===== src/rtl/jpeg_pkg.sv =====
// Shared JPEG block constants, serializer state encoding and the standard
// zigzag scan table.
package jpeg_pkg;

  localparam int BLOCK_COEFFS = 64;
  localparam int COEFF_W      = 16;

  typedef enum logic [1:0] {
    S_IDLE = 2'd0,
    S_SEND = 2'd1,
    S_DONE = 2'd2
  } ser_state_t;

  // Scan position -> natural (row-major) index of an 8x8 block.
  function automatic logic [5:0] zz(input logic [5:0] pos);
    logic [5:0] idx;
    idx = 6'd0;
    case (pos)
      6'd0:  idx = 6'd0;  6'd1:  idx = 6'd1;  6'd2:  idx = 6'd8;  6'd3:  idx = 6'd16;
      6'd4:  idx = 6'd9;  6'd5:  idx = 6'd2;  6'd6:  idx = 6'd3;  6'd7:  idx = 6'd10;
      6'd8:  idx = 6'd17; 6'd9:  idx = 6'd24; 6'd10: idx = 6'd32; 6'd11: idx = 6'd25;
      6'd12: idx = 6'd18; 6'd13: idx = 6'd11; 6'd14: idx = 6'd4;  6'd15: idx = 6'd5;
      6'd16: idx = 6'd12; 6'd17: idx = 6'd19; 6'd18: idx = 6'd26; 6'd19: idx = 6'd33;
      6'd20: idx = 6'd40; 6'd21: idx = 6'd48; 6'd22: idx = 6'd41; 6'd23: idx = 6'd34;
      6'd24: idx = 6'd27; 6'd25: idx = 6'd20; 6'd26: idx = 6'd13; 6'd27: idx = 6'd6;
      6'd28: idx = 6'd7;  6'd29: idx = 6'd14; 6'd30: idx = 6'd21; 6'd31: idx = 6'd28;
      6'd32: idx = 6'd35; 6'd33: idx = 6'd42; 6'd34: idx = 6'd49; 6'd35: idx = 6'd56;
      6'd36: idx = 6'd57; 6'd37: idx = 6'd50; 6'd38: idx = 6'd43; 6'd39: idx = 6'd36;
      6'd40: idx = 6'd29; 6'd41: idx = 6'd22; 6'd42: idx = 6'd15; 6'd43: idx = 6'd23;
      6'd44: idx = 6'd30; 6'd45: idx = 6'd37; 6'd46: idx = 6'd44; 6'd47: idx = 6'd51;
      6'd48: idx = 6'd58; 6'd49: idx = 6'd59; 6'd50: idx = 6'd52; 6'd51: idx = 6'd45;
      6'd52: idx = 6'd38; 6'd53: idx = 6'd31; 6'd54: idx = 6'd39; 6'd55: idx = 6'd46;
      6'd56: idx = 6'd53; 6'd57: idx = 6'd60; 6'd58: idx = 6'd61; 6'd59: idx = 6'd54;
      6'd60: idx = 6'd47; 6'd61: idx = 6'd55; 6'd62: idx = 6'd62; 6'd63: idx = 6'd63;
      default: idx = 6'd0;
    endcase
    return idx;
  endfunction

endpackage


===== src/rtl/coeff_serializer_if.sv =====
// Block-in / coefficient-out bus of the coefficient serializer.
// Handshakes: a transfer happens on a rising edge where valid && ready; the
// sender holds valid and its payload stable until that edge, and never
// withdraws valid before the transfer.
interface coeff_serializer_if #(
  parameter int WIDTH = 16
);
  logic [WIDTH*64-1:0] block_in_flat;
  logic                block_in_valid;
  logic                block_in_ready;
  logic [WIDTH-1:0]    coeff_out;
  logic [5:0]          coeff_index;
  logic                coeff_valid;
  logic                coeff_ready;
  logic                block_done;

  // master: block producer plus coefficient consumer around the serializer
  modport master (
    output block_in_flat, block_in_valid, coeff_ready,
    input  block_in_ready, coeff_out, coeff_index, coeff_valid, block_done
  );

  // slave: the serializer itself
  modport slave (
    input  block_in_flat, block_in_valid, coeff_ready,
    output block_in_ready, coeff_out, coeff_index, coeff_valid, block_done
  );
endinterface


===== src/rtl/coeff_serializer_zigzag_rom.sv =====
// Combinational scan position to natural index map, shared with the decoder.
module zigzag_rom
  import jpeg_pkg::*;
(
  input  logic [5:0] pos,
  output logic [5:0] idx
);
  assign idx = zz(pos);
endmodule


===== src/rtl/coeff_serializer.sv =====
// Serializes one captured 8x8 coefficient block into 64 indexed beats,
// followed by a single-cycle block_done.
module coeff_serializer
  import jpeg_pkg::*;
#(
  parameter int WIDTH  = COEFF_W,
  parameter int ZIGZAG = 1
) (
  input  logic               clk,
  input  logic               rst_n,
  coeff_serializer_if.slave  bus,
  output ser_state_t         dbg_state
);

  ser_state_t       state, state_nxt;
  logic [5:0]       pos;
  logic [5:0]       zz_idx;
  logic [5:0]       scan_idx;
  logic [WIDTH-1:0] coef_buf [BLOCK_COEFFS];
  logic             capture;
  logic             beat;
  logic             last_beat;

  assign capture   = bus.block_in_valid && bus.block_in_ready;
  assign beat      = bus.coeff_valid && bus.coeff_ready;
  assign last_beat = beat && (pos == 6'd63);
  assign dbg_state = state;

  always_ff @(posedge clk or negedge rst_n) begin
    if (!rst_n) state <= S_IDLE;
    else        state <= state_nxt;
  end

  always_comb begin
    state_nxt = state;
    case (state)
      S_IDLE:  if (capture) state_nxt = S_SEND;
      S_SEND:  if (last_beat) state_nxt = S_DONE;
      S_DONE:  state_nxt = capture ? S_SEND : S_IDLE;
      default: state_nxt = S_IDLE;
    endcase
  end

  // Pure state decode: no combinational path from either valid or ready.
  always_comb begin
    bus.block_in_ready = 1'b0;
    bus.coeff_valid    = 1'b0;
    bus.block_done     = 1'b0;
    case (state)
      S_IDLE: bus.block_in_ready = 1'b1;
      S_SEND: bus.coeff_valid    = 1'b1;
      S_DONE: begin
        bus.block_in_ready = 1'b1;
        bus.block_done     = 1'b1;
      end
      default: bus.block_in_ready = 1'b1;
    endcase
  end

  // pos parks at 63 after the final beat; only a new capture rewinds it.
  always_ff @(posedge clk or negedge rst_n) begin
    if (!rst_n) begin
      pos <= 6'd0;
      for (int k = 0; k < BLOCK_COEFFS; k++) coef_buf[k] <= '0;
    end else if (capture) begin
      pos <= 6'd0;
      for (int k = 0; k < BLOCK_COEFFS; k++) coef_buf[k] <= bus.block_in_flat[k*WIDTH +: WIDTH];
    end else if (beat && (pos != 6'd63)) begin
      pos <= pos + 6'd1;
    end
  end

  zigzag_rom u_zigzag_rom (
    .pos (pos),
    .idx (zz_idx)
  );

  assign scan_idx        = (ZIGZAG != 0) ? zz_idx : pos;
  assign bus.coeff_index = scan_idx;
  assign bus.coeff_out   = coef_buf[scan_idx];

endmodule


===== src/flat_wrapper.sv =====
// flat-port wrapper written by rule: the top's interface ports become plain ports
module coeff_serializer_flat import jpeg_pkg::*;
#(
  parameter int WIDTH  = COEFF_W,
  parameter int ZIGZAG = 1
)
  (clk, rst_n, dbg_state, bus_block_in_flat, bus_block_in_valid, bus_coeff_ready, bus_block_in_ready, bus_coeff_out, bus_coeff_index, bus_coeff_valid, bus_block_done);
  coeff_serializer_if #(.WIDTH(WIDTH)) bus_i ();
  input  logic clk;
  input  logic rst_n;
  output ser_state_t dbg_state;
  input wire logic [$bits(bus_i.block_in_flat)-1:0] bus_block_in_flat;
  input wire logic [$bits(bus_i.block_in_valid)-1:0] bus_block_in_valid;
  input wire logic [$bits(bus_i.coeff_ready)-1:0] bus_coeff_ready;
  output wire logic [$bits(bus_i.block_in_ready)-1:0] bus_block_in_ready;
  output wire logic [$bits(bus_i.coeff_out)-1:0] bus_coeff_out;
  output wire logic [$bits(bus_i.coeff_index)-1:0] bus_coeff_index;
  output wire logic [$bits(bus_i.coeff_valid)-1:0] bus_coeff_valid;
  output wire logic [$bits(bus_i.block_done)-1:0] bus_block_done;
  assign bus_i.block_in_flat = bus_block_in_flat;
  assign bus_i.block_in_valid = bus_block_in_valid;
  assign bus_i.coeff_ready = bus_coeff_ready;
  assign bus_block_in_ready = bus_i.block_in_ready;
  assign bus_coeff_out = bus_i.coeff_out;
  assign bus_coeff_index = bus_i.coeff_index;
  assign bus_coeff_valid = bus_i.coeff_valid;
  assign bus_block_done = bus_i.block_done;
  coeff_serializer #(.WIDTH(WIDTH), .ZIGZAG(ZIGZAG)) u_core (.clk(clk), .rst_n(rst_n), .bus(bus_i), .dbg_state(dbg_state));
endmodule

===== config.mk =====
export PLATFORM = asap7
export DESIGN_NAME = coeff_serializer_flat
export DESIGN_NICKNAME = d
export VERILOG_FILES = /design/src/rtl/jpeg_pkg.sv /design/src/rtl/coeff_serializer_if.sv /design/src/rtl/coeff_serializer_zigzag_rom.sv /design/src/rtl/coeff_serializer.sv /design/src/flat_wrapper.sv
export SDC_FILE = /design/constraint.sdc
export NUM_CORES = 2
export LEC_CHECK = 0
export BUFFER_PORTS_ARGS = -buffer_cell BUFx4_ASAP7_75t_R
export CORE_MARGIN = 1
export CORE_UTILIZATION = 41
export CORNER = TC
export CTS_BUF_LIST = BUFx16f_ASAP7_75t_R
export DETAILED_ROUTE_END_ITERATION = 10
export PLACE_DENSITY = 0.67
export SETUP_SLACK_MARGIN = 40.0
export SYNTH_ARGS = -nofsm -noshare
export SYNTH_HDL_FRONTEND = slang
export SYNTH_SLANG_ARGS = --single-unit
export TNS_END_PERCENT = 100

===== constraint.sdc =====
# times in ps, capacitances in fF
create_clock -name clk -period 462 [get_ports clk]
set_clock_uncertainty 10 [all_clocks]
set_input_delay 23.1 -clock clk [delete_from_list [all_inputs] [get_ports clk]]
set_output_delay 23.1 -clock clk [all_outputs]
set_load 1 [all_outputs]

# Word level (Yosys, flattened, before mapping)

Memory sizes are Yosys's and may differ from the RTL's.
Cells that the tools add are included.

Memories: 1
Logic and storage cells: 95
Bits of input ports: 1,028
Bits in read-only memories: 384
Output and inout bits: 27
Register bits after elaboration: 1,032
Memory bits (writable): 0
Bits in latches: 0

Memory list:

| name            | depth | bits a word | rd ports | clocked after memory_dff | wr ports | RTL line       | RTL |
|---|---|---|---|---|---|---|---|
| (no name shown) | 64    | 6           | 1        | 0                        | 0        | jpeg_pkg.sv:18 | `case (pos)` |

Bitwise gates (word level): 1
Add/subtract/negate cells: 1
$lt $le $gt $ge: 1
Shifts and indexed selects: 0
Equal/unequal tests: 6
Div/mod/pow operators: 0
Multiply operators: 0
Reductions and logical operators: 7
Muxes and demuxes: 12

Operators with widths:

| operator                                                 | number |
|---|---|
| binary-select mux 16 bit (select 6 bit)                  | 1 |
| two-way mux 16 bit                                       | 2 |
| two-way mux 6 bit                                        | 2 |
| greater-or-equal comparator 7 bit, second input constant | 1 |
| inverter 6 -> 7 bit                                      | 1 |
| adder 6 x 1 -> 6 bit, second input constant              | 1 |
| == test 6 bit, second input constant                     | 1 |
| inequality test 6 bit, second input constant             | 1 |
| case mux 2 bit (3 select lines)                          | 1 |
| logical AND 1 bit                                        | 4 |
| two-way mux 1 bit                                        | 4 |
| two-way mux 2 bit                                        | 2 |
| inequality test 2 x 1 -> 1 bit, second input constant    | 2 |
| == test 2 x 1 -> 1 bit, second input constant            | 1 |
| == test 2 bit, second input constant                     | 1 |
| zero test 2 bit                                          | 1 |
| AND reduction 2 bit                                      | 1 |
| nonzero test 2 bit                                       | 1 |

# Longest topological paths before layout

Word-level depth: 6
Mapped depth: 15
Gate-level depth less buffers: 11

# Cells and area by module

From an unflattened synthesis, not the netlist that was laid out.

Cells, all modules: 5,523
Area, all modules: 774.373 um^2

Modules (own cells, without submodules):

| module           | area an instance (um^2) | times used | cells an instance |
|---|---|---|---|
| coeff_serializer | 763.628                 | 1          | 5,418 |
| zigzag_rom       | 10.745                  | 1          | 105 |

# Least setup slack after synthesis

OpenSTA, ideal clock, no wires.

Kind: register to output
From: reg u_core.pos[2]
To: out bus_coeff_out[11]
Cell stages (with the launch flop): 15
Setup slack: -29.4 ps
Data arrival time: 458.3 ps
Cell sequence: DFFASRHQNx1 -> BUFx2 -> BUFx2 -> NOR2x1 -> NOR2x1 -> OA21x2 -> OA21x2 -> OA21x2 -> BUFx2 -> INVx1 -> NAND2x1 -> BUFx2 -> OR4x1 -> OA21x2 -> AO32x1

Cells in the longest elaborated chain, start to end: 5

RTL lines:

| element                                                | RTL line               | RTL |
|---|---|---|
| start, declared                                        | coeff_serializer.sv:16 | `logic [5:0] pos;` |
| start signal, assigned                                 | coeff_serializer.sv:69 | `pos <= pos + 6'd1;` |
| memory read (64 x 6 bit)                               | -                      |  |
| inverter 6 -> 7 bit (implied by the code)              | coeff_serializer.sv:80 | `assign bus.coeff_out = coef_buf[scan_idx];` |
| binary-select mux 16 bit (select 6 bit)                | coeff_serializer.sv:80 |  |
| two-way mux 16 bit (implied by the code) (2 in series) | coeff_serializer.sv:80 |  |
| end, declared                                          | flat_wrapper.sv:16     | `output wire logic [$bits(bus_i.coeff_out)-1:0] bus_coeff_out;` |

No other way between the ends. The select of a mux whose other input is x is not followed.

# Worst setup path in the final report

From: reg u_core.pos[3]
To: out bus_coeff_out[7]

Same word-level chain as after synthesis.

==> PnR_summary.wiki <==
{| class="wikitable"
! Metric !! Value
|-
| Clock tree from TritonCTS || done
|-
| Part of the cycle the worst path needs || 146%
|-
| Register-to-register setup slack || 20 ps
|-
| Mean area per synthesized cell || 0.142 sq um
|-
| Setup violators final || 19
|-
| Core outline area || 1870 sq um
|-
| Maximum number of pins on one net before global-route repair || 129
|-
| Least-Margin Pin Slew || 381 ps
|-
| Worst hold path type || in -> reg
|-
| Most frequent cell after synthesis || AO21x1_ASAP7_75t_R
|-
| Worst stage delay on the critical path || 76 ps
|-
| Placed cells || 7737
|-
| Run status || complete, but fails checks
|-
| Total gr overflow || 0
|-
| Utilization after layout || 65.3%
|-
| Worst Setup Slack, final || -214 ps
|-
| Number of standard cells after synthesis || 5420
|-
| Number of standard cells in the layout, taps in and fillers out || 11300
|-
| Post-place setup slack || -124 ps
|-
| Start point of the critical path || u_core.pos[3]
|-
| Synth area leader || DFFASRHQNx1_ASAP7_75t_R
|-
| Antenna-violating nets left || 0
|-
| Critical path launch point type || register
|-
| Share of Yosys cell area claimed by the top area cell type || 50.9%
|-
| Initial cell density of the core || 41.1%
|-
| DR DRC count || 0
|-
| Required arrival time at the worst endpoint || 429 ps
|-
| YS warnings || 1
|-
| Count of different cell masters after synthesis || 34
|-
| Longest Clk Path Bufs || 3
|-
| Half-perimeter wire length after detailed placement || 21.0 mm
|-
| M3 wire len || 16.3 mm
|-
| Most instantiated flip-flop cell in the synthesis netlist || DFFASRHQNx1_ASAP7_75t_R
|-
| Vias post-DR || 83800
|-
| Relative slew slack || -19.1%
|-
| Violated checks || hold timing, slew limit, setup timing
|-
| Register-to-Register Path Depth || 7
|-
| Count of filler cells inserted in the layout || 7817
|-
| CP endpoint kind || output port
|-
| Max-slew violation count || 93
|-
| Fmax achieved || 1.48 GHz
|-
| Number of inserted diodes || 0
|-
| Clock transition at the register clock pins on the worst setup and hold paths after CTS || 19 ps
|-
| Largest delay share family, worst path || buffers and inverters
|-
| Maximum resistive drop on vdd || 0.00792 V
|-
| List of cells traversed by the critical path || BUFx6f > BUFx6f > AND4x1 > AOI221x1 > AND4x2 > INVx8 > BUFx3 > BUFx3 > BUFx12f > OA211x2 > OR4x1 > OA21x2 > AO32x1 > BUFx4
|-
| Period minus WS final || 676 ps
|-
| Standard-cell row count || 160
|-
| Sum of M4 wire segment lengths after detailed routing || 6.01 mm
|-
| Maximum capacitance violations || 0
|-
| Ys async rst share || 100%
|-
| Post-Route Setup TNS || -3296 ps
|-
| Overall die area || 2050 sq um
|-
| Crit Path Category || reg -> out
|-
| M2 wire length || 8.81 mm
|-
| Routed wire length per instance || 2.89 um
|-
| First-pass GRT wire length || 40.5 mm
|-
| Hold path cells || 5
|-
| Source-to-sink clock delay at the later pin of the worst-skew pair || 93 ps
|-
| Routed Wire Length || 32.8 mm
|-
| Total routing resource utilization after global routing || 16.2%
|-
| P per Cell Area || 17800 nW/um^2
|-
| Maximum fanout encountered on the critical timing path || 39
|-
| Ranking of synthesized cells by instance count || AO21x1_ASAP7_75t_R (1075), DFFASRHQNx1_ASAP7_75t_R (1032), NOR2x1_ASAP7_75t_R (567)
|-
| Final Wtd Congestion || 0.627
|-
| Buffering stage count on the worst path with inverters included || 7
|-
| CTS H-tree lvls || 2
|-
| Top-level port count || 1055
|-
| Origin of the worst min-delay path || bus_block_in_flat[479]
|-
| Clock buffer count from CTS || 57
|-
| Data arrival, critical path || 643 ps
|-
| Yosys reg bits || 1032
|-
| Number of sinks driven by the clock tree || 1032
|-
| LEAKAGE || 959 nW
|-
| Cell chosen for the clock root || BUFx16f_ASAP7_75t_R
|-
| Iteration count of the initial detailed-routing pass || 5
|-
| Terminating pin of the worst hold path || u_core.coef_buf[559]
|-
| Die width || 45.3 um
|-
| Top cells by area in the synthesized netlist || DFFASRHQNx1_ASAP7_75t_R (51%), AO21x1_ASAP7_75t_R (12%), OA211x2_ASAP7_75t_R (7.1%)
|-
| CP max stage cell || DFFASRHQNx1_ASAP7_75t_R
|-
| Netlist area before placement || 768 sq um
|-
| Number of DRC markers in iteration 0 || 2691
|-
| Number of buffers inserted by port buffering || 1054
|-
| Via density || 7.39
|-
| Part of the Yosys area used for sequential elements || 50.9%
|-
| Setup repair after global routing missed its margin || true
|-
| Overall die height || 45.3 um
|-
| Source of the worst register-to-register timing path || u_core.dbg_state[1]
|-
| Number of global-route vias before repair || 63200
|-
| Count of final hold-check violations || 22
|-
| Layout overhead on the synthesized area || 58.8%
|-
| Endpoint of the lowest-slack register-to-register path || u_core.coef_buf[349]
|-
| Post-layout nets || 11900
|-
| Fraction of final layout cells sized beyond drive strength 1 || 50.6%
|-
| Fin Hold WS || -2.33 ps
|}
-- worst max path at each step --
stage | endpoint | slack [ps] | depth (start not counted)
after floorplan | bus_coeff_out[13] | -14 | 13
after global placement | bus_coeff_out[0] | -127 | 15
after detailed placement | bus_coeff_out[0] | -124 | 15
after CTS | bus_coeff_out[0] | -211 | 15
after global routing | bus_coeff_out[4] | -224 | 15
final | bus_coeff_out[7] | -214 | 14
-- cell type report --
class | instances | area (sq um) | area share [%]
timing repair buffer | 4866 | 407 | 33.3
tap | 401 | 11.7 | 0.958
inverter | 480 | 21.3 | 1.75
timing repair inverter | 1 | 0.102 | 0.00836
clock buffer | 57 | 18.3 | 1.50
sequential | 1032 | 391 | 32.1
multi-input combinational | 3431 | 322 | 26.4
tie | 1032 | 45.1 | 3.70
clock inverter | 47 | 4.46 | 0.366
-- power breakdown --
part / internal, mW / leakage [nW] / switching (mW)
clock network: 0.887 / 32.8 / 1.01
registers: 4.60 / 179 / 0.952
logic: 7.23 / 748 / 7.01
-- cell families (layout without fill, tap and decap cells) --
kind of cell / Yosys count / after routing / share of synthesized area (%)
xor+xnor: 3 / 3 / 0.0626
simple gates: 1772 / 1772 / 20.6
other cells: 1 / 1032 / 0.00569
compound gates: 1656 / 1656 / 21.1
flops: 1032 / 1032 / 50.9
buf+inv: 956 / 5451 / 7.30
-- worst reg2reg max path: stages (launching register included) --
cell and delay, ps:
DFFASRHQNx1_ASAP7_75t_R 81, AND2x4_ASAP7_75t_R 40, INVx4_ASAP7_75t_R 18, AND2x4_ASAP7_75t_R 63, BUFx24_ASAP7_75t_R 68, NOR2x1_ASAP7_75t_R 101, AO21x1_ASAP7_75t_R 30, BUFx2_ASAP7_75t_R 21
-- through the flow --
step           power [mW]  instance area, sq um
2_1_floorplan        13.8                   815
3_3_place_gp         17.2                   934
3_5_place_dp         17.3                   934
4_1_cts              20.7                  1080
5_1_grt              22.2                  1220
6_report             21.7                  1220
-- registers in the layout (all words and copies together) (netlist names) --
signal            cells
u_core.pos            6
u_core.dbg_state      2
u_core.coef_buf    1024
-- layout by cell type, fill, tap and decap left out, drive strengths merged, types with 2 or more instances in the layout --
| cell type | count |
|---|---|
| BUF | 4923 |
| AO21 | 1075 |
| DFFASRHQN | 1032 |
| TIEHI | 1032 |
| NOR2 | 569 |
| NAND2 | 526 |
| INV | 523 |
| AND3 | 486 |
| OA211 | 469 |
| OR5 | 94 |
| AO32 | 42 |
| OR4 | 37 |
| OA21 | 32 |
| OR2 | 24 |
| OAI21 | 23 |
| AND2 | 18 |
| OR3 | 10 |
| AND4 | 7 |
| CKINVDC | 5 |
| AOI211 | 3 |
| AOI21 | 3 |
| AO22 | 2 |
| AO221 | 2 |
| AOI221 | 2 |
| XNOR2 | 2 |
-- what timing repair did --
item | CTS | global route
setup endpoints to repair | 23 | 42
pin swaps | 30 | 15
hold buffers | 1576 | 1892
endpoints found under the hold margin | 1125 | 1021
gates cloned | 14 | 1
setup buffers | 17 | 6
-- per-layer routing --
layer,track usage [%],share of wire (%),up-vias
M7,0,0.027,-
M6,0,0.040,4
M5,4.27,5.1,18
M4,6.64,18,1303
M3,32.8,50,10100
M2,36.3,27,44100
M1,-,-,28400
(Power assumes the default switching activity.)
